The PDK used here is ASAP7 with modified .lib files: the timing, capacitance and power values were changed, while the .lef, .gds and wire RC files are unchanged. All results below are for the modified .lib, and differ from what the original PDK gives.

`src/rtl/dmem_access_ctrl_if.sv`:
```
// CPU-side request/response handshake and data-memory bus
// for the data-memory access controller.
interface dmem_access_ctrl_if;
    logic        req_valid;
    logic        req_ready;
    logic        req_write;
    logic [1:0]  req_size;
    logic        req_signed;
    logic [31:0] req_addr;
    logic [31:0] req_wdata;
    logic        resp_valid;
    logic        resp_err;
    logic [31:0] resp_rdata;
    logic [31:0] memAddr;
    logic [31:0] memWriteData;
    logic        MemWrite;
    logic        MemRead;
    logic [31:0] memReadData;

    modport slave (
        input  req_valid, req_write, req_size, req_signed,
        input  req_addr, req_wdata, memReadData,
        output req_ready, resp_valid, resp_err, resp_rdata,
        output memAddr, memWriteData, MemWrite, MemRead
    );

    modport master (
        output req_valid, req_write, req_size, req_signed,
        output req_addr, req_wdata, memReadData,
        input  req_ready, resp_valid, resp_err, resp_rdata,
        input  memAddr, memWriteData, MemWrite, MemRead
    );
endinterface

```
`src/rtl/dmem_access_ctrl.sv`:
```
// Data-memory initiator: byte/half/word loads and stores,
// sub-word stores as read-modify-write over a registered-read memory.
module dmem_access_ctrl #(
    parameter int DMEM_WORDS  = 1024,
    parameter bit CHECK_RANGE = 1'b1
) (
    input logic clk,
    input logic reset,
    dmem_access_ctrl_if.slave bus
);
    typedef enum logic [2:0] {IDLE, RD1, RD2, WR, DONE} state_t;

    localparam logic [1:0]  SZ_B  = 2'b00;
    localparam logic [1:0]  SZ_H  = 2'b01;
    localparam logic [1:0]  SZ_W  = 2'b10;
    localparam logic [31:0] WORDS = 32'(DMEM_WORDS);

    state_t      state;
    logic        wr_q;
    logic        sgn_q;
    logic [1:0]  size_q;
    logic [31:0] addr_q;
    logic [31:0] wdata_q;

    logic        req_err;
    logic [4:0]  bshift;
    logic [4:0]  hshift;
    logic [31:0] bsel;
    logic [15:0] hsel;
    logic [31:0] ld_data;
    logic [31:0] merged;

    assign bus.req_ready = (state == IDLE) && !reset;

    always_comb begin
        req_err = 1'b0;
        unique case (1'b1)
            bus.req_size == SZ_B: req_err = 1'b0;
            bus.req_size == SZ_H: req_err = bus.req_addr[0];
            bus.req_size == SZ_W: req_err = |bus.req_addr[1:0];
            default:              req_err = 1'b1;
        endcase
        if (CHECK_RANGE && ({2'b00, bus.req_addr[31:2]} >= WORDS))
            req_err = 1'b1;
    end

    // Lane selection is little-endian within the word.
    always_comb begin
        bshift  = {addr_q[1:0], 3'b000};
        hshift  = {addr_q[1], 4'b0000};
        bsel    = bus.memReadData >> bshift;
        hsel    = addr_q[1] ? bus.memReadData[31:16]
                            : bus.memReadData[15:0];
        ld_data = bus.memReadData;
        merged  = bus.memReadData;
        unique case (1'b1)
            size_q == SZ_B: begin
                ld_data = sgn_q ? {{24{bsel[7]}}, bsel[7:0]}
                                : {24'h0, bsel[7:0]};
                merged  = (bus.memReadData & ~(32'hFF << bshift))
                        | ({24'h0, wdata_q[7:0]} << bshift);
            end
            size_q == SZ_H: begin
                ld_data = sgn_q ? {{16{hsel[15]}}, hsel}
                                : {16'h0, hsel};
                merged  = (bus.memReadData & ~(32'hFFFF << hshift))
                        | ({16'h0, wdata_q[15:0]} << hshift);
            end
            default: begin
                ld_data = bus.memReadData;
                merged  = bus.memReadData;
            end
        endcase
    end

    always_ff @(posedge clk) begin
        if (reset) begin
            state            <= IDLE;
            wr_q             <= 1'b0;
            sgn_q            <= 1'b0;
            size_q           <= 2'b00;
            addr_q           <= 32'h0;
            wdata_q          <= 32'h0;
            bus.resp_valid   <= 1'b0;
            bus.resp_err     <= 1'b0;
            bus.resp_rdata   <= 32'h0;
            bus.memAddr      <= 32'h0;
            bus.memWriteData <= 32'h0;
            bus.MemWrite     <= 1'b0;
            bus.MemRead      <= 1'b0;
        end else begin
            unique case (state)
                IDLE: begin
                    if (bus.req_valid) begin
                        wr_q    <= bus.req_write;
                        sgn_q   <= bus.req_signed;
                        size_q  <= bus.req_size;
                        addr_q  <= bus.req_addr;
                        wdata_q <= bus.req_wdata;
                        if (req_err) begin
                            bus.resp_valid <= 1'b1;
                            bus.resp_err   <= 1'b1;
                            state          <= DONE;
                        end else if (bus.req_write && bus.req_size == SZ_W) begin
                            bus.memAddr      <= {bus.req_addr[31:2], 2'b00};
                            bus.memWriteData <= bus.req_wdata;
                            bus.MemWrite     <= 1'b1;
                            state            <= WR;
                        end else begin
                            bus.memAddr <= {bus.req_addr[31:2], 2'b00};
                            bus.MemRead <= 1'b1;
                            state       <= RD1;
                        end
                    end
                end
                RD1: state <= RD2;
                RD2: begin
                    bus.MemRead <= 1'b0;
                    if (wr_q) begin
                        bus.memWriteData <= merged;
                        bus.MemWrite     <= 1'b1;
                        state            <= WR;
                    end else begin
                        bus.resp_rdata <= ld_data;
                        bus.resp_valid <= 1'b1;
                        state          <= DONE;
                    end
                end
                WR: begin
                    bus.MemWrite   <= 1'b0;
                    bus.resp_valid <= 1'b1;
                    state          <= DONE;
                end
                DONE: begin
                    bus.resp_valid <= 1'b0;
                    bus.resp_err   <= 1'b0;
                    state          <= IDLE;
                end
                default: state <= IDLE;
            endcase
        end
    end
endmodule
```
`src/flat_wrapper.sv`:
```
// flat-port wrapper written by rule: the top's interface ports become plain ports
module dmem_access_ctrl_flat 
#(
    parameter int DMEM_WORDS  = 1024,
    parameter bit CHECK_RANGE = 1'b1
)
  (clk, reset, bus_req_valid, bus_req_write, bus_req_size, bus_req_signed, bus_req_addr, bus_req_wdata, bus_memReadData, bus_req_ready, bus_resp_valid, bus_resp_err, bus_resp_rdata, bus_memAddr, bus_memWriteData, bus_MemWrite, bus_MemRead);
  dmem_access_ctrl_if bus_i ();
  input logic clk;
  input logic reset;
  input wire logic [$bits(bus_i.req_valid)-1:0] bus_req_valid;
  input wire logic [$bits(bus_i.req_write)-1:0] bus_req_write;
  input wire logic [$bits(bus_i.req_size)-1:0] bus_req_size;
  input wire logic [$bits(bus_i.req_signed)-1:0] bus_req_signed;
  input wire logic [$bits(bus_i.req_addr)-1:0] bus_req_addr;
  input wire logic [$bits(bus_i.req_wdata)-1:0] bus_req_wdata;
  input wire logic [$bits(bus_i.memReadData)-1:0] bus_memReadData;
  output wire logic [$bits(bus_i.req_ready)-1:0] bus_req_ready;
  output wire logic [$bits(bus_i.resp_valid)-1:0] bus_resp_valid;
  output wire logic [$bits(bus_i.resp_err)-1:0] bus_resp_err;
  output wire logic [$bits(bus_i.resp_rdata)-1:0] bus_resp_rdata;
  output wire logic [$bits(bus_i.memAddr)-1:0] bus_memAddr;
  output wire logic [$bits(bus_i.memWriteData)-1:0] bus_memWriteData;
  output wire logic [$bits(bus_i.MemWrite)-1:0] bus_MemWrite;
  output wire logic [$bits(bus_i.MemRead)-1:0] bus_MemRead;
  assign bus_i.req_valid = bus_req_valid;
  assign bus_i.req_write = bus_req_write;
  assign bus_i.req_size = bus_req_size;
  assign bus_i.req_signed = bus_req_signed;
  assign bus_i.req_addr = bus_req_addr;
  assign bus_i.req_wdata = bus_req_wdata;
  assign bus_i.memReadData = bus_memReadData;
  assign bus_req_ready = bus_i.req_ready;
  assign bus_resp_valid = bus_i.resp_valid;
  assign bus_resp_err = bus_i.resp_err;
  assign bus_resp_rdata = bus_i.resp_rdata;
  assign bus_memAddr = bus_i.memAddr;
  assign bus_memWriteData = bus_i.memWriteData;
  assign bus_MemWrite = bus_i.MemWrite;
  assign bus_MemRead = bus_i.MemRead;
  dmem_access_ctrl #(.DMEM_WORDS(DMEM_WORDS), .CHECK_RANGE(CHECK_RANGE)) u_core (.clk(clk), .reset(reset), .bus(bus_i));
endmodule
```
`config.mk`:
```
export PLATFORM = asap7
export DESIGN_NAME = dmem_access_ctrl_flat
export DESIGN_NICKNAME = d
export VERILOG_FILES = /design/src/rtl/dmem_access_ctrl_if.sv /design/src/rtl/dmem_access_ctrl.sv /design/src/flat_wrapper.sv
export SDC_FILE = /design/constraint.sdc
export NUM_CORES = 1
export LEC_CHECK = 0
export ABC_AREA = 0
export BUFFER_PORTS_ARGS = -buffer_cell BUFx2_ASAP7_75t_R
export CAP_MARGIN = 5
export CORE_ASPECT_RATIO = 0.9
export CORE_UTILIZATION = 49
export CORNER = WC
export CTS_CLUSTER_SIZE = 12
export DETAILED_ROUTE_END_ITERATION = 6
export PLACE_DENSITY = 0.8
export SLEW_MARGIN = 20
export SYNTH_ARGS = -nofsm -noshare
export SYNTH_HDL_FRONTEND = slang
export SYNTH_SLANG_ARGS = --single-unit
export WC_NLDM_LIB_FILES = /design/modified/asap7sc7p5t_AO_RVT_SS_nldm_211120.lib /design/modified/asap7sc7p5t_INVBUF_RVT_SS_nldm_220122.lib /design/modified/asap7sc7p5t_OA_RVT_SS_nldm_211120.lib /design/modified/asap7sc7p5t_SIMPLE_RVT_SS_nldm_211120.lib /design/modified/asap7sc7p5t_SEQ_RVT_SS_nldm_220123.lib
```
`constraint.sdc`:
```
# times in ps, capacitances in fF
create_clock -name clk -period 640 [get_ports clk]
set_clock_uncertainty 5 [all_clocks]
set_input_delay 64 -clock clk [delete_from_list [all_inputs] [get_ports clk]]
set_output_delay 64 -clock clk [all_outputs]
set_load 1 [all_outputs]
```
`asap7_excerpts/config.mk`:
```
# Excerpt of asap7/config.mk
# A value set with ?= is a default, which the design's own settings replace.
export DONT_USE_CELLS          = *x1p*_ASAP7* *xp*_ASAP7*
export DONT_USE_CELLS          += SDF* ICG*
export MIN_ROUTING_LAYER       ?= M2
export MIN_CLK_ROUTING_LAYER   ?= M4
export MAX_ROUTING_LAYER       ?= M7
```
`asap7_excerpts/tech.lef`:
```
# Excerpt of asap7/lef/asap7_tech_1x_201209.lef
LAYER M1
  TYPE ROUTING ;
  DIRECTION VERTICAL ;
  PITCH 0.036 ;
  WIDTH 0.018 ;
END M1
LAYER M2
  TYPE ROUTING ;
  DIRECTION HORIZONTAL ;
  WIDTH 0.018 ;
  PITCH 0.045 0.036 ;
END M2
LAYER M3
  TYPE ROUTING ;
  DIRECTION VERTICAL ;
  PITCH 0.036 ;
  WIDTH 0.018 ;
END M3
LAYER M4
  TYPE ROUTING ;
  DIRECTION HORIZONTAL ;
  PITCH 0.048 ;
  WIDTH 0.024 ;
END M4
LAYER M5
  TYPE ROUTING ;
  DIRECTION VERTICAL ;
  PITCH 0.048 ;
  WIDTH 0.024 ;
END M5
LAYER M6
  TYPE ROUTING ;
  DIRECTION HORIZONTAL ;
  PITCH 0.064 ;
  WIDTH 0.032 ;
END M6
LAYER M7
  TYPE ROUTING ;
  DIRECTION VERTICAL ;
  PITCH 0.064 ;
  WIDTH 0.032 ;
  TYPE ROUTING ;
  DIRECTION VERTICAL ;
END M7
# Excerpt of asap7/lef/asap7sc7p5t_28_R_1x_220121a.lef
SITE asap7sc7p5t
  CLASS CORE ;
  SIZE 0.054 BY 0.270 ;
END asap7sc7p5t
```
`asap7_excerpts/setRC.tcl`:
```
# Excerpt of asap7/setRC.tcl
# Resistance in kohm and capacitance in fF, per um of wire. Final timing uses extracted values instead.
set_layer_rc -layer M2 -resistance 4.62311E-02 -capacitance 1.84542E-01
set_layer_rc -layer M3 -resistance 3.63251E-02 -capacitance 1.53955E-01
set_layer_rc -layer M4 -resistance 2.03083E-02 -capacitance 1.89434E-01
set_layer_rc -layer M5 -resistance 1.93005E-02 -capacitance 1.71593E-01
set_layer_rc -layer M6 -resistance 1.18619E-02 -capacitance 1.76146E-01
set_layer_rc -layer M7 -resistance 1.25311E-02 -capacitance 1.47030E-01
set_wire_rc -signal -resistance 3.23151E-02 -capacitance 1.73323E-01
set_wire_rc -clock -resistance 5.13971E-02 -capacitance 1.44549E-01
```
`asap7_excerpts/modified/cells.lib`:
```
/* modified .lib (not the original values) */
/* An excerpt, not the whole library; the values are the modified ones that the flow read. It holds,
   for a selection of cell families, the type with the most instances after synthesis of run 1. Some
   cells of the worst setup path after layout of run 1 are included. Delay tables are given for some
   arcs of that path, cut to the rows and columns near its slews and loads. Where several tables fit
   an arc's edges, the slowest sets its delay; tables that set no delay on this path are left out.
   Further tables are examples, with their first few index points only. Units and nominal
   conditions, the same in each file, are given once. Other cells, attributes and tables are
   omitted. */
/* /design/modified/asap7sc7p5t_AO_RVT_SS_nldm_211120.lib (modified) */
library (asap7sc7p5t_AO_RVT_SS_nldm_211120) {
  delay_model : table_lookup;
  capacitive_load_unit (1,ff);
  leakage_power_unit : "1pW";
  time_unit : "1ps";
  voltage_unit : "1V";
  input_threshold_pct_fall : 50;
  input_threshold_pct_rise : 50;
  nom_voltage : 0.63;
  output_threshold_pct_fall : 50;
  output_threshold_pct_rise : 50;
  slew_lower_threshold_pct_fall : 10;
  slew_lower_threshold_pct_rise : 10;
  slew_upper_threshold_pct_fall : 90;
  slew_upper_threshold_pct_rise : 90;
  lu_table_template (delay_template_7x7_x1) {
    variable_1 : input_net_transition;
    variable_2 : total_output_net_capacitance;
  }
  cell (AO21x1_ASAP7_75t_R) {
    area : 0.08748;
    leakage_power () {
      value : 1005.21;
    }
    pin (Y) {
      direction : output;
      function : "(A1 * A2) + (B)";
      timing () {
        related_pin : "B";
        timing_sense : positive_unate;
        timing_type : combinational;
        when : "(!A1 * A2)";
        cell_rise (delay_template_7x7_x1) {
          index_1 ("40, 80");
          index_2 ("0.72, 1.44, 2.88");
          values ( \
            "45.7084, 53.1482, 67.2631", \
            "57.5395, 65.0847, 79.2674" \
          );
        }
      }
    }
    pin (A1) {
      direction : input;
      capacitance : 0.43733;
      rise_capacitance : 0.43733;
      fall_capacitance : 0.431001;
    }
    pin (A2) {
      direction : input;
      capacitance : 0.449014;
      rise_capacitance : 0.448812;
      fall_capacitance : 0.449014;
    }
    pin (B) {
      direction : input;
      capacitance : 0.44977;
      rise_capacitance : 0.44654;
      fall_capacitance : 0.44977;
    }
  }
}
/* /design/modified/asap7sc7p5t_INVBUF_RVT_SS_nldm_220122.lib (modified) */
library (asap7sc7p5t_INVBUF_RVT_SS_nldm_211120) {
  lu_table_template (delay_template_7x7_x1) {
    variable_1 : input_net_transition;
    variable_2 : total_output_net_capacitance;
  }
  power_lut_template (power_template_7x7_x1) {
    variable_1 : input_transition_time;
    variable_2 : total_output_net_capacitance;
  }
  cell (BUFx2_ASAP7_75t_R) {
    area : 0.0729;
    leakage_power () {
      value : 1037.25;
    }
    pin (Y) {
      direction : output;
      function : "A";
    }
    pin (A) {
      direction : input;
      capacitance : 0.44572;
      rise_capacitance : 0.44572;
      fall_capacitance : 0.44561;
    }
  }
  cell (BUFx6f_ASAP7_75t_R) {
    area : 0.1458;
    pin (Y) {
      direction : output;
      function : "A";
      timing () {
        related_pin : "A";
        timing_sense : positive_unate;
        timing_type : combinational;
        cell_rise (delay_template_7x7_x1) {
          index_1 ("20, 40");
          index_2 ("11.52, 23.04, 46.08");
          values ( \
            "54.7652, 73.8198, 111.307", \
            "64.7568, 83.798, 121.248" \
          );
        }
      }
    }
    pin (A) {
      direction : input;
      capacitance : 0.984931;
      rise_capacitance : 0.984931;
      fall_capacitance : 0.983858;
    }
  }
  cell (INVx1_ASAP7_75t_R) {
    area : 0.04374;
    leakage_power () {
      value : 304.078;
    }
    pin (Y) {
      direction : output;
      function : "!A";
      timing () {
        related_pin : "A";
        timing_sense : negative_unate;
        timing_type : combinational;
        cell_rise (delay_template_7x7_x1) {
          index_1 ("5, 10");
          index_2 ("0.72, 1.44");
          values ( \
            "8.44563, 12.4298", \
            "9.94968, 13.9613" \
          );
        }
      }
      internal_power () {
        related_pin : "A";
        rise_power (power_template_7x7_x1) {
          index_1 ("5, 10");
          index_2 ("0.72, 1.44");
          values ( \
            "0.139982, 0.142143", \
            "0.135981, 0.139061" \
          );
        }
      }
    }
    pin (A) {
      direction : input;
      capacitance : 0.561403;
      rise_capacitance : 0.561403;
      fall_capacitance : 0.560769;
    }
  }
}
/* /design/modified/asap7sc7p5t_OA_RVT_SS_nldm_211120.lib (modified) */
library (asap7sc7p5t_OA_RVT_SS_nldm_211120) {
  lu_table_template (delay_template_7x7_x1) {
    variable_1 : input_net_transition;
    variable_2 : total_output_net_capacitance;
  }
  power_lut_template (power_template_7x7_x1) {
    variable_1 : input_transition_time;
    variable_2 : total_output_net_capacitance;
  }
  cell (OA211x2_ASAP7_75t_R) {
    area : 0.11664;
    leakage_power () {
      value : 1212.15;
    }
    pin (Y) {
      direction : output;
      function : "(A1 * B * C) + (A2 * B * C)";
      timing () {
        related_pin : "C";
        timing_sense : positive_unate;
        timing_type : combinational;
        when : "(A1 * A2 * B)";
        cell_fall (delay_template_7x7_x1) {
          index_1 ("20, 40");
          index_2 ("1.44, 2.88");
          values ( \
            "82.5504, 91.1706", \
            "92.7197, 101.291" \
          );
        }
      }
      internal_power () {
        related_pin : "C";
        when : "(!A1 * A2 * B)";
        rise_power (power_template_7x7_x1) {
          index_1 ("5, 10");
          index_2 ("1.44, 2.88");
          values ( \
            "0.167277, 0.17166", \
            "0.16649, 0.170887" \
          );
        }
      }
    }
    pin (A1) {
      direction : input;
      capacitance : 0.434417;
      rise_capacitance : 0.432052;
      fall_capacitance : 0.434417;
    }
    pin (A2) {
      direction : input;
      capacitance : 0.462147;
      rise_capacitance : 0.462147;
      fall_capacitance : 0.461715;
    }
    pin (B) {
      direction : input;
      capacitance : 0.350344;
      rise_capacitance : 0.350344;
      fall_capacitance : 0.345538;
    }
    pin (C) {
      direction : input;
      capacitance : 0.36015;
      rise_capacitance : 0.36015;
      fall_capacitance : 0.353538;
    }
  }
}
/* /design/modified/asap7sc7p5t_SIMPLE_RVT_SS_nldm_211120.lib (modified) */
library (asap7sc7p5t_SIMPLE_RVT_SS_nldm_211120) {
  lu_table_template (delay_template_7x7_x1) {
    variable_1 : input_net_transition;
    variable_2 : total_output_net_capacitance;
  }
  cell (AND2x2_ASAP7_75t_R) {
    area : 0.08748;
    leakage_power () {
      value : 1648.68;
    }
    pin (Y) {
      direction : output;
      function : "(A * B)";
      timing () {
        related_pin : "A";
        timing_sense : positive_unate;
        timing_type : combinational;
        cell_rise (delay_template_7x7_x1) {
          index_1 ("5, 10");
          index_2 ("1.44, 2.88");
          values ( \
            "37.1144, 44.5562", \
            "38.9847, 46.4229" \
          );
        }
      }
    }
    pin (A) {
      direction : input;
      capacitance : 0.375897;
      rise_capacitance : 0.375897;
      fall_capacitance : 0.367209;
    }
    pin (B) {
      direction : input;
      capacitance : 0.411926;
      rise_capacitance : 0.411506;
      fall_capacitance : 0.411926;
    }
  }
  cell (NAND2x1_ASAP7_75t_R) {
    area : 0.08748;
    leakage_power () {
      value : 377.363;
    }
    pin (Y) {
      direction : output;
      function : "(!A) + (!B)";
    }
    pin (A) {
      direction : input;
      capacitance : 0.832409;
      rise_capacitance : 0.832409;
      fall_capacitance : 0.803178;
    }
    pin (B) {
      direction : input;
      capacitance : 0.832;
      rise_capacitance : 0.831917;
      fall_capacitance : 0.832;
    }
  }
  cell (NAND2x2_ASAP7_75t_R) {
    area : 0.1458;
    pin (Y) {
      direction : output;
      function : "(!A) + (!B)";
      timing () {
        related_pin : "B";
        timing_sense : negative_unate;
        timing_type : combinational;
        cell_rise (delay_template_7x7_x1) {
          index_1 ("10, 20, 40");
          index_2 ("1.44, 2.88");
          values ( \
            "21.7762, 29.3575", \
            "27.0908, 34.4189", \
            "35.6013, 45.2536" \
          );
        }
      }
    }
    pin (A) {
      direction : input;
      capacitance : 1.6121;
      rise_capacitance : 1.6121;
      fall_capacitance : 1.5573;
    }
    pin (B) {
      direction : input;
      capacitance : 1.71985;
      rise_capacitance : 1.71985;
      fall_capacitance : 1.71778;
    }
  }
  cell (NOR2x1_ASAP7_75t_R) {
    area : 0.08748;
    leakage_power () {
      value : 730.366;
    }
    pin (Y) {
      direction : output;
      function : "(!A * !B)";
      timing () {
        related_pin : "B";
        timing_sense : negative_unate;
        timing_type : combinational;
        cell_rise (delay_template_7x7_x1) {
          index_1 ("20, 40");
          index_2 ("0.72, 1.44");
          values ( \
            "20.9725, 26.9838", \
            "26.0264, 34.1146" \
          );
        }
      }
    }
    pin (A) {
      direction : input;
      capacitance : 0.855587;
      rise_capacitance : 0.830914;
      fall_capacitance : 0.855587;
    }
    pin (B) {
      direction : input;
      capacitance : 0.869645;
      rise_capacitance : 0.869645;
      fall_capacitance : 0.868077;
    }
  }
  cell (OR3x1_ASAP7_75t_R) {
    area : 0.08748;
    leakage_power () {
      value : 793.148;
    }
    pin (Y) {
      direction : output;
      function : "(A) + (B) + (C)";
      timing () {
        related_pin : "A";
        timing_sense : positive_unate;
        timing_type : combinational;
        cell_rise (delay_template_7x7_x1) {
          index_1 ("5, 10");
          index_2 ("0.72, 1.44, 2.88");
          values ( \
            "20.4058, 25.5754, 35.4813", \
            "22.2558, 27.4507, 37.4033" \
          );
        }
      }
    }
    pin (A) {
      direction : input;
      capacitance : 0.411884;
      rise_capacitance : 0.411884;
      fall_capacitance : 0.411329;
    }
    pin (B) {
      direction : input;
      capacitance : 0.383177;
      rise_capacitance : 0.378232;
      fall_capacitance : 0.383177;
    }
    pin (C) {
      direction : input;
      capacitance : 0.383568;
      rise_capacitance : 0.376868;
      fall_capacitance : 0.383568;
    }
  }
  cell (TIELOx1_ASAP7_75t_R) {
    area : 0.04374;
    leakage_power () {
      value : 1.01891;
    }
    pin (L) {
      direction : output;
      function : "0";
    }
  }
}
/* /design/modified/asap7sc7p5t_SEQ_RVT_SS_nldm_220123.lib (modified) */
library (asap7sc7p5t_SEQ_RVT_SS_nldm_220123) {
  lu_table_template (delay_template_7x7) {
    variable_1 : input_net_transition;
    variable_2 : total_output_net_capacitance;
  }
  power_lut_template (passive_power_template_7x1) {
    variable_1 : input_transition_time;
  }
  cell (DFFHQNx1_ASAP7_75t_R) {
    area : 0.2916;
    leakage_power () {
      value : 1416.71;
    }
    pin (QN) {
      direction : output;
      function : "IQN";
    }
    pin (CLK) {
      direction : input;
      capacitance : 0.46897;
      rise_capacitance : 0.468895;
      fall_capacitance : 0.46897;
      internal_power () {
        when : "(!D * !QN)";
        fall_power (passive_power_template_7x1) {
          index_1 ("5, 10, 20");
          values ( \
            "0.67244, 0.669307, 0.663202" \
          );
        }
      }
    }
    pin (D) {
      direction : input;
      capacitance : 0.550962;
      rise_capacitance : 0.550962;
      fall_capacitance : 0.54459;
    }
    ff (IQN,IQNN) {
      clocked_on : "CLK";
      next_state : "!D";
    }
  }
  cell (DFFHQNx2_ASAP7_75t_R) {
    area : 0.30618;
    pin (QN) {
      direction : output;
      function : "IQN";
      timing () {
        related_pin : "CLK";
        timing_sense : non_unate;
        timing_type : rising_edge;
        cell_fall (delay_template_7x7) {
          index_1 ("20, 40");
          index_2 ("1.44, 2.88");
          values ( \
            "143.216, 157.882", \
            "153.857, 168.507" \
          );
        }
      }
    }
    pin (CLK) {
      direction : input;
      capacitance : 0.470579;
      rise_capacitance : 0.470579;
      fall_capacitance : 0.468929;
    }
    pin (D) {
      direction : input;
      capacitance : 0.551334;
      rise_capacitance : 0.551334;
      fall_capacitance : 0.545016;
    }
    ff (IQN,IQNN) {
      clocked_on : "CLK";
      next_state : "!D";
    }
  }
}
```
Results with the modified .lib:
* The excerpt's cells in the synthesized netlist of run 1
Cells by type:
- INVx1 | count 125, total area 5.468 um^2
- DFFHQNx1 | count 123, total area 35.867 um^2
- OA211x2 | count 83, total area 9.681 um^2
- BUFx2 | count 75, total area 5.468 um^2
- NAND2x1 | count 58, total area 5.074 um^2
- AO21x1 | count 47, total area 4.112 um^2
- AND2x2 | count 28, total area 2.449 um^2
- BUFx6f | count 20, total area 2.916 um^2
- NOR2x1 | count 16, total area 1.400 um^2
- OR3x1 | count 16, total area 1.400 um^2
- NAND2x2 | count 1, total area 0.146 um^2
- TIELOx1 | count 1, total area 0.044 um^2
- types not in the excerpt (22) | count 186, total area 23.605 um^2
- total | count 779, total area 97.628 um^2

* Slew, load and delay along the final worst setup path of run 1
Extracted parasitics: loads include the wires, and delays are computed at the effective capacitance, not at the whole load.
Launch: kind register to register, clock arrival at the launching flip-flop 190.5 ps
Arcs:
- DFFHQNx2 | pins CLK to QN, edge in and out rise to fall, wire delay to the input 0.0 ps, input slew 38.0 ps, output load 1.83 fF, cell delay 156.7 ps, output arrival 347.2 ps
- BUFx6f | pins A to Y, edge in and out fall to fall, wire delay to the input 0.2 ps, input slew 63.6 ps, output load 3.96 fF, cell delay 64.4 ps, output arrival 411.8 ps
- BUFx6f | pins A to Y, edge in and out fall to fall, wire delay to the input 0.4 ps, input slew 24.2 ps, output load 2.89 fF, cell delay 45.2 ps, output arrival 457.4 ps
- NAND2x2 | pins B to Y, edge in and out fall to rise, wire delay to the input 0.6 ps, input slew 18.6 ps, output load 1.39 fF, cell delay 26.1 ps, output arrival 484.1 ps
- AO21x1 | pins B to Y, edge in and out rise to rise, wire delay to the input 0.2 ps, input slew 62.4 ps, output load 1.02 fF, cell delay 55.4 ps, output arrival 539.6 ps
- BUFx6f | pins A to Y, edge in and out rise to rise, wire delay to the input 0.0 ps, input slew 36.5 ps, output load 13.21 fF, cell delay 64.6 ps, output arrival 604.3 ps
- NAND2x1 | pins B to Y, edge in and out rise to fall, wire delay to the input 2.2 ps, input slew 59.3 ps, output load 0.60 fF, cell delay 29.1 ps, output arrival 635.7 ps
- OA211x2 | pins C to Y, edge in and out fall to fall, wire delay to the input 0.1 ps, input slew 32.1 ps, output load 1.00 fF, cell delay 86.1 ps, output arrival 721.8 ps
- NOR2x1 | pins B to Y, edge in and out fall to rise, wire delay to the input 0.1 ps, input slew 29.8 ps, output load 0.53 fF, cell delay 21.6 ps, output arrival 743.5 ps
- OA211x2 | pins B to Y, edge in and out rise to rise, wire delay to the input 0.1 ps, input slew 40.1 ps, output load 0.67 fF, cell delay 61.1 ps, output arrival 804.6 ps
At the end point: data arrival time 804.7 ps, required time 788.9 ps, setup slack -15.8 ps

Results with the modified .lib:
==> run_results.csv, run 1 <==
group,metric,value,unit
cells_and_area,final_util,0.652,
clocking,cts_root_buffer,"BUFx4",
sta,slew_violations,0,
sta,max_slew_margin,0.403,
sta,fin_tns_setup,-123,ps
clocking,clock_path_buffers,2,
floorplan,dieArea,260,µm²
synth,ys_seq_elements,123,
floorplan,ioPinCount,204,
drt,wl_per_cell,2.24,µm
drt,postRouteAntennaNets,0,
setup_path,r2r_cells,9,
setup_path,crit_start,"u_core.addr_q[1]$_SDFFE_PP0P_",
power,power_leakage,0.960,µW
run_status,violations,"negative setup slack",
setup_path,worstPathMaxFanout,16,
floorplan,placementRows,49,
setup_path,cp_num_cells,9,
setup_path,start_kind,"flip-flop",
cells_and_area,diodes,0,
synth,synth_area_per_cell,0.125,µm²
sta,rsz0062_at_grt,"true",
clocking,cts.sink_count,123,
floorplan,start_util,0.497,
worst_hold_path,hold_path.class,"input pin to flip-flop",
setup_path,slowest_delay,157,ps
global_routing,grt_pass1_vias,8188,
cells_and_area,drive_gt1_frac,0.547,
drt,drc,0,
setup_path,r2r_slack,-16,ps
sta,setup_slack,-15.8,ps
setup_path,cpMaxStageDelayCell,"DFFHQNx2",
setup_path,end_kind,"flip-flop",
cells_and_area,design_area,128,µm²
clocking,tritoncts,"built",
synth,yosysUniqueCellTypes,34,
setup_path,path_common_cell,"BUFx6f",
global_routing,overflow,0,
clocking,numCtsBuffers,17,
setup_path,timing.rr.end,"u_core.bus.memWriteData[3]$_SDFFE_PP0P_",
sta,finalCriticalPeriod,656,ps
sta,fin_crit_sh,1.02,
drt,dr.pass1.iters,4,
global_routing,grt_use_total,0.123,
floorplan,die_y,15.4,µm
place,numPortBuffers,201,
place,post_dp_cell_area,109,µm²
setup_path,required,789,ps
sta,fmax,1520,MHz
cells_and_area,mostFrequentLayoutCells,"BUFx2 (347), INVx1 (123), DFFHQNx1 (122)",
drt,vias_per_cell,7.27,
synth,synthCells,779,
setup_path,endpoint,"u_core.bus.memWriteData[3]$_SDFFE_PP0P_",
run_status,status,"finished, violations left",
clocking,path_clk_slew,38,ps
power,ir_worst_vdd,1.73,mV
synth,synth_seq_area_share,0.367,
drt,routed_wl,2.69,mm
global_routing,grt_pass1_wl,4.08,mm
setup_path,cp.arrival,805,ps
drt,num_vias,8705,
cells_and_area,area_growth,31.2,%
cells_and_area,fin_nets,1190,
floorplan,fp.dieW,16.9,µm
setup_path,r2r-start,"u_core.addr_q[1]$_SDFFE_PP0P_",
cells_and_area,layout_commonest_cell,"BUFx2",
setup_path,cpLargestDelayFamily,"compound AO/OA/AOI/OAI gates",
clocking,clk_latency,191,ps
setup_path,timing.critical_path.cells,"BUFx6f, BUFx6f, NAND2x2, AO21x1, BUFx6f, NAND2x1, OA211x2, NOR2x1, OA211x2",
setup_path,worstSetupPathType,"flip-flop to flip-flop",
sta,setup_viol,12,
run,drv_cap,0,
floorplan,core_area,196,µm²
setup_path,worst-path-buf-inv,3,
power,power.density,4170,nW/µm²
place,routabilityCongestion,0.601,
drt,drt_iter0_markers,228,
clocking,h-tree-depth,4,
sta,worst_slew_pin_slew,191,ps
place,dp_hpwl,1.86,mm
synth,syn_area,97.6,µm²
global_routing,grt_max_degree,49,
power,power,535,µW
synth,ys_warn_count,1,
sta,hold_violations,0,
## report_power, final
| group | switching (µW) | leakage [µW] | total, µW | internal, µW |
|---|---|---|---|---|
| registers | 3.27 | 0.142 | 274 | 271 |
| clock network | 87.9 | 0.0567 | 193 | 105 |
| logic | 31.5 | 0.761 | 67.9 | 35.6 |
## what timing repair did
item | 4_1_cts | 5_1_grt
setup buffers | 10 | 1
hold buffers | 142 | 6
pin swaps | 8 | 16
gates cloned | 0 | 1
hold endpoints to repair | 93 | 6
resized for setup | 14 | 13
setup endpoints to repair | 13 | 55
## cell type report
cell class                      instances  area (µm²)
Fill cell                             963        68.4
Multi-Input combinational cell        423        47.1
Sequential cell                       123        35.9
Timing Repair Buffer                  395        30.4
Inverter                              125        5.50
Clock buffer                           20        4.16
Tap cell                               98        2.86
Clock inverter                         12        2.10
Tie cell                                2      0.0875
## registers in the layout, indices dropped and copies added (netlist names)
name and cells:
u_core.addr_q 2, u_core.bus.MemRead 1, u_core.bus.MemWrite 1, u_core.bus.memAddr 30, u_core.bus.memWriteData 32, u_core.bus.resp_err 1, u_core.bus.resp_rdata 32, u_core.bus.resp_valid 1
u_core.sgn_q 1, u_core.size_q 2, u_core.state 3, u_core.wdata_q 16, u_core.wr_q 1
## routing by layer
layer	share of wire	track usage	vias up	wire (µm)
M7	0	0	-	0
M6	0	0	0	0
M5	0.058	0.0474	0	157
M4	0.13	0.0449	181	353
M3	0.48	0.243	793	1280
M2	0.33	0.264	4478	897
M1	-	-	3253	-
## through the flow
step / cells / worst slack (ps) / hold slack [ps]
floorplan: 780 / -7.22 / 81.2
global placement: 1007 / -11.9 / 117
detailed placement: 1007 / -21.1 / 118
CTS: 1191 / -5.89 / 0.568
global route: 1198 / -30.1 / 1.65
finish: 1198 / -15.8 / 5.74
## cells by family after synthesis
family | Yosys count | share of synthesized area
flip-flops | 123 | 0.367
AO/OA/AOI/OAI | 241 | 0.306
other | 1 | 0.000448
buffers and inverters | 233 | 0.156
AND/OR/NAND/NOR | 181 | 0.171
## worst reg2reg max path: cells and delay by family (launching register included)
| family | cells | stage delay [ps] |
|---|---|---|
| buf+inv | 3 | 175 |
| simple gates | 3 | 80 |
| flops | 1 | 157 |
| compound gates | 3 | 203 |
## worst min-delay path by stage
stage	from	endpoint	slack [ps]	cells past startpoint
3_3_place_gp	u_core.bus.memAddr[26]$_SDFFE_PP0P_	u_core.bus.memAddr[26]$_SDFFE_PP0P_	117	2
3_5_place_dp	u_core.bus.memAddr[29]$_SDFFE_PP0P_	u_core.bus.memAddr[29]$_SDFFE_PP0P_	118	2
6_report	bus_req_addr[29]	u_core.bus.MemRead$_SDFFE_PP0P_	6	5
5_1_grt	bus_req_addr[29]	u_core.state[0]$_SDFFE_PP0P_	2	5
4_1_cts	bus_memReadData[5]	u_core.bus.resp_rdata[5]$_SDFFE_PP0P_	0.6	3
2_1_floorplan	bus_req_wdata[25]	u_core.bus.memWriteData[25]$_SDFFE_PP0P_	81	1
## cell usage after synthesis, drive strengths merged
cell type	count	area, µm²
NOR3	1	0.160
NAND3	1	0.292
AOI21	2	0.233
OA22	1	0.146
OR5	4	0.467
AND2	31	2.89
OAI21	12	1.40
AND4	3	0.306
BUF	108	9.72
NAND2	59	5.22
AOI221	24	4.90
AO21	47	4.11
TIELO	1	0.0437
OR4	8	0.816
OR2	14	1.22
AOI22	7	1.02
OA21	31	3.16
AOI211	3	0.525
AND3	27	2.36
OA211	83	9.68
NOR2	17	1.55
INV	125	5.47
AO222	2	0.350
OR3	16	1.40
AO221	28	4.08
DFFHQN	123	35.9
AO211	1	0.233
Note: power is estimated with default switching activity, not from simulation.
==> inputs of run 2 (changes only) <==
CORE_UTILIZATION = 30   (was 49)
MAX_ROUTING_LAYER = M5   (was default)
PLACE_DENSITY = 0.53   (was 0.8)
clock period = 700 ps   (was 640 ps; I/O delays follow)
Results with the modified .lib:
==> run 2 against run 1 <==
Against the previous run: the flow now finishes without violations; non-clock buffer count shrank 13; sequential cell count unchanged; final area is 0.77% lower; fmax shrank 3.3%; sequential power is 8.4% lower; worst hold slack better by 3.7 ps; die area is 55% higher; combinational power is 12% lower; critical endpoint is now u_core.bus.memWriteData[23]$_SDFFE_PP0P_; largest cell class unchanged; highest routed layer unchanged.
==> run_results.csv, run 2 (synthesis gave the netlist of run 1 again) <==
group,metric,value,unit
cells_and_area,area_growth,30.2,%
drt,drt_iter0_markers,221,
clocking,cts_root_buffer,"BUFx4",
global_routing,overflow,0,
drt,postRouteAntennaNets,0,
floorplan,die_y,19.1,µm
power,seq_power_share,0.514,
run,drv_cap,0,
floorplan,fp.dieW,21.0,µm
global_routing,grt_use_total,0.111,
cells_and_area,layout_commonest_cell,"BUFx2",
sta,worst_slew_pin_slew,194,ps
place,numPortBuffers,201,
floorplan,core_area,322,µm²
cells_and_area,largest_registers,"u_core.bus.memWriteData x32, u_core.bus.resp_rdata x32, u_core.bus.memAddr x30",
floorplan,start_util,0.303,
drt,routed_wl,2.87,mm
clocking,path_clk_slew,39,ps
cells_and_area,fin_nets,1176,
setup_path,worstPathMaxFanout,10,
sta,fmax,1480,MHz
drt,num_vias,8229,
drt,dr.pass1.iters,4,
global_routing,grt_max_degree,64,
drt,wl_per_cell,2.36,µm
power,p_int,373,µW
sta,slew_violations,0,
sta,whs,9.42,ps
run_status,status,"finished, final reports clean",
sta,hold_violations,0,
power,power_leakage,0.929,µW
global_routing,grt_pass1_vias,7659,
sta,fin_crit_sh,0.968,
setup_path,required,849,ps
clocking,clk_latency,189,ps
cells_and_area,design_area,127,µm²
setup_path,end_kind,"flip-flop",
drt,vias_per_cell,6.79,
power,p_sw_frac,0.234,
clocking,h-tree-depth,4,
sta,finalCriticalPeriod,678,ps
floorplan,placementRows,63,
place,dp_hpwl,2.13,mm
worst_hold_path,hold_path.class,"input pin to flip-flop",
cells_and_area,diodes,0,
clocking,cts.sink_count,123,
global_routing,grt_pass1_wl,4.21,mm
setup_path,start_kind,"flip-flop",
setup_path,cp.arrival,827,ps
clocking,clock_path_buffers,2,
cells_and_area,mostFrequentLayoutCells,"BUFx2 (343), INVx1 (124), DFFHQNx1 (122)",
power,ir_worst_vdd,1.35,mV
cells_and_area,drive_gt1_frac,0.536,
floorplan,dieArea,402,µm²
power,clockPowerShare,0.363,
clocking,numCtsBuffers,17,
cells_and_area,final_util,0.394,
place,routabilityCongestion,0.634,
clocking,tritoncts,"built",
floorplan,ioPinCount,204,
power,power.density,3830,nW/µm²
sta,max_slew_margin,0.394,
place,post_dp_cell_area,109,µm²
drt,drc,0,
power,p_sw,114,µW
power,combinationalPowerShare,0.122,
sta,setup_viol,0,
setup_path,worstSetupPathType,"flip-flop to flip-flop",
[run 2: cell count changes in the layout (fill, tap and decap cells not counted), sizes merged]
cell	before	now
BUF	415	402
CKINVDC	4	5
INV	133	132
OA21	32	31
[run 2: metal layers]
layer / GRT usage / up-vias / wire, µm
M7: - / - / 0
M6: - / 0 / 0
M5: 0.0294 / 0 / 149
M4: 0.0268 / 142 / 215
M3: 0.157 / 479 / 1270
M2: 0.205 / 4384 / 1240
M1: - / 3224 / -
[run 2: worst max-delay path, stage by stage, from the launching register on]
cell and delay (ps):
DFFHQNx1 141, BUFx6f 61, BUFx3 59, OR3x1 58, BUFx3 63, OAI21x1 24, OR5x1 71, BUFx3 93
OA21x2 63
[run 2: per-stage QoR]
stage               instances  worst slack [ps]  setup TNS [ps]  total power [µW]
floorplan                 780              49.5               0               298
CTS                      1196             0.872               0               488
global placement         1027              45.2               0               310
finish                   1212              22.2               0               487
global route             1212           -0.0733         -0.0733               498
detailed placement       1027              37.6               0               310
[run 2: final timing paths]
kind,startpoint,endpoint,slack (ps),depth (start not counted)
setup / recovery,u_core.state[1]$_SDFFE_PP0P_,u_core.bus.memWriteData[23]$_SDFFE_PP0P_,22,8
hold / removal,bus_memReadData[28],u_core.bus.resp_rdata[28]$_SDFFE_PP0P_,9,4
setup reg to reg,u_core.state[1]$_SDFFE_PP0P_,u_core.bus.memWriteData[23]$_SDFFE_PP0P_,22,8
hold reg to reg,u_core.bus.memAddr[28]$_SDFFE_PP0P_,u_core.bus.memAddr[28]$_SDFFE_PP0P_,117,2
[run 2: power by group through the flow]
stage	combinational [µW]	clock, µW	sequential, µW
after detailed placement	49.0	0	261
after global routing	62.7	185	251
after CTS	58.1	179	251
after floorplan	38.0	0	260
final	59.7	177	251
after global placement	49.2	0	261
[run 2: layout make-up]
type                    instances  area [µm²]
inverters                     125        5.48
tie cells                       2      0.0875
fillers                      1648         195
well taps                     126        3.67
clock buffers                  20        4.04
repair buffers                382        29.1
multi-input cells             422        46.5
clock inverters                12        2.35
flip-flops and latches        123        35.9
[run 2: timing repair]
action                                 CTS  global route
resized for setup                        3             0
hold buffers                           132            11
setup buffers                            5             3
setup endpoints to repair                1             1
endpoints found under the hold margin   93            12
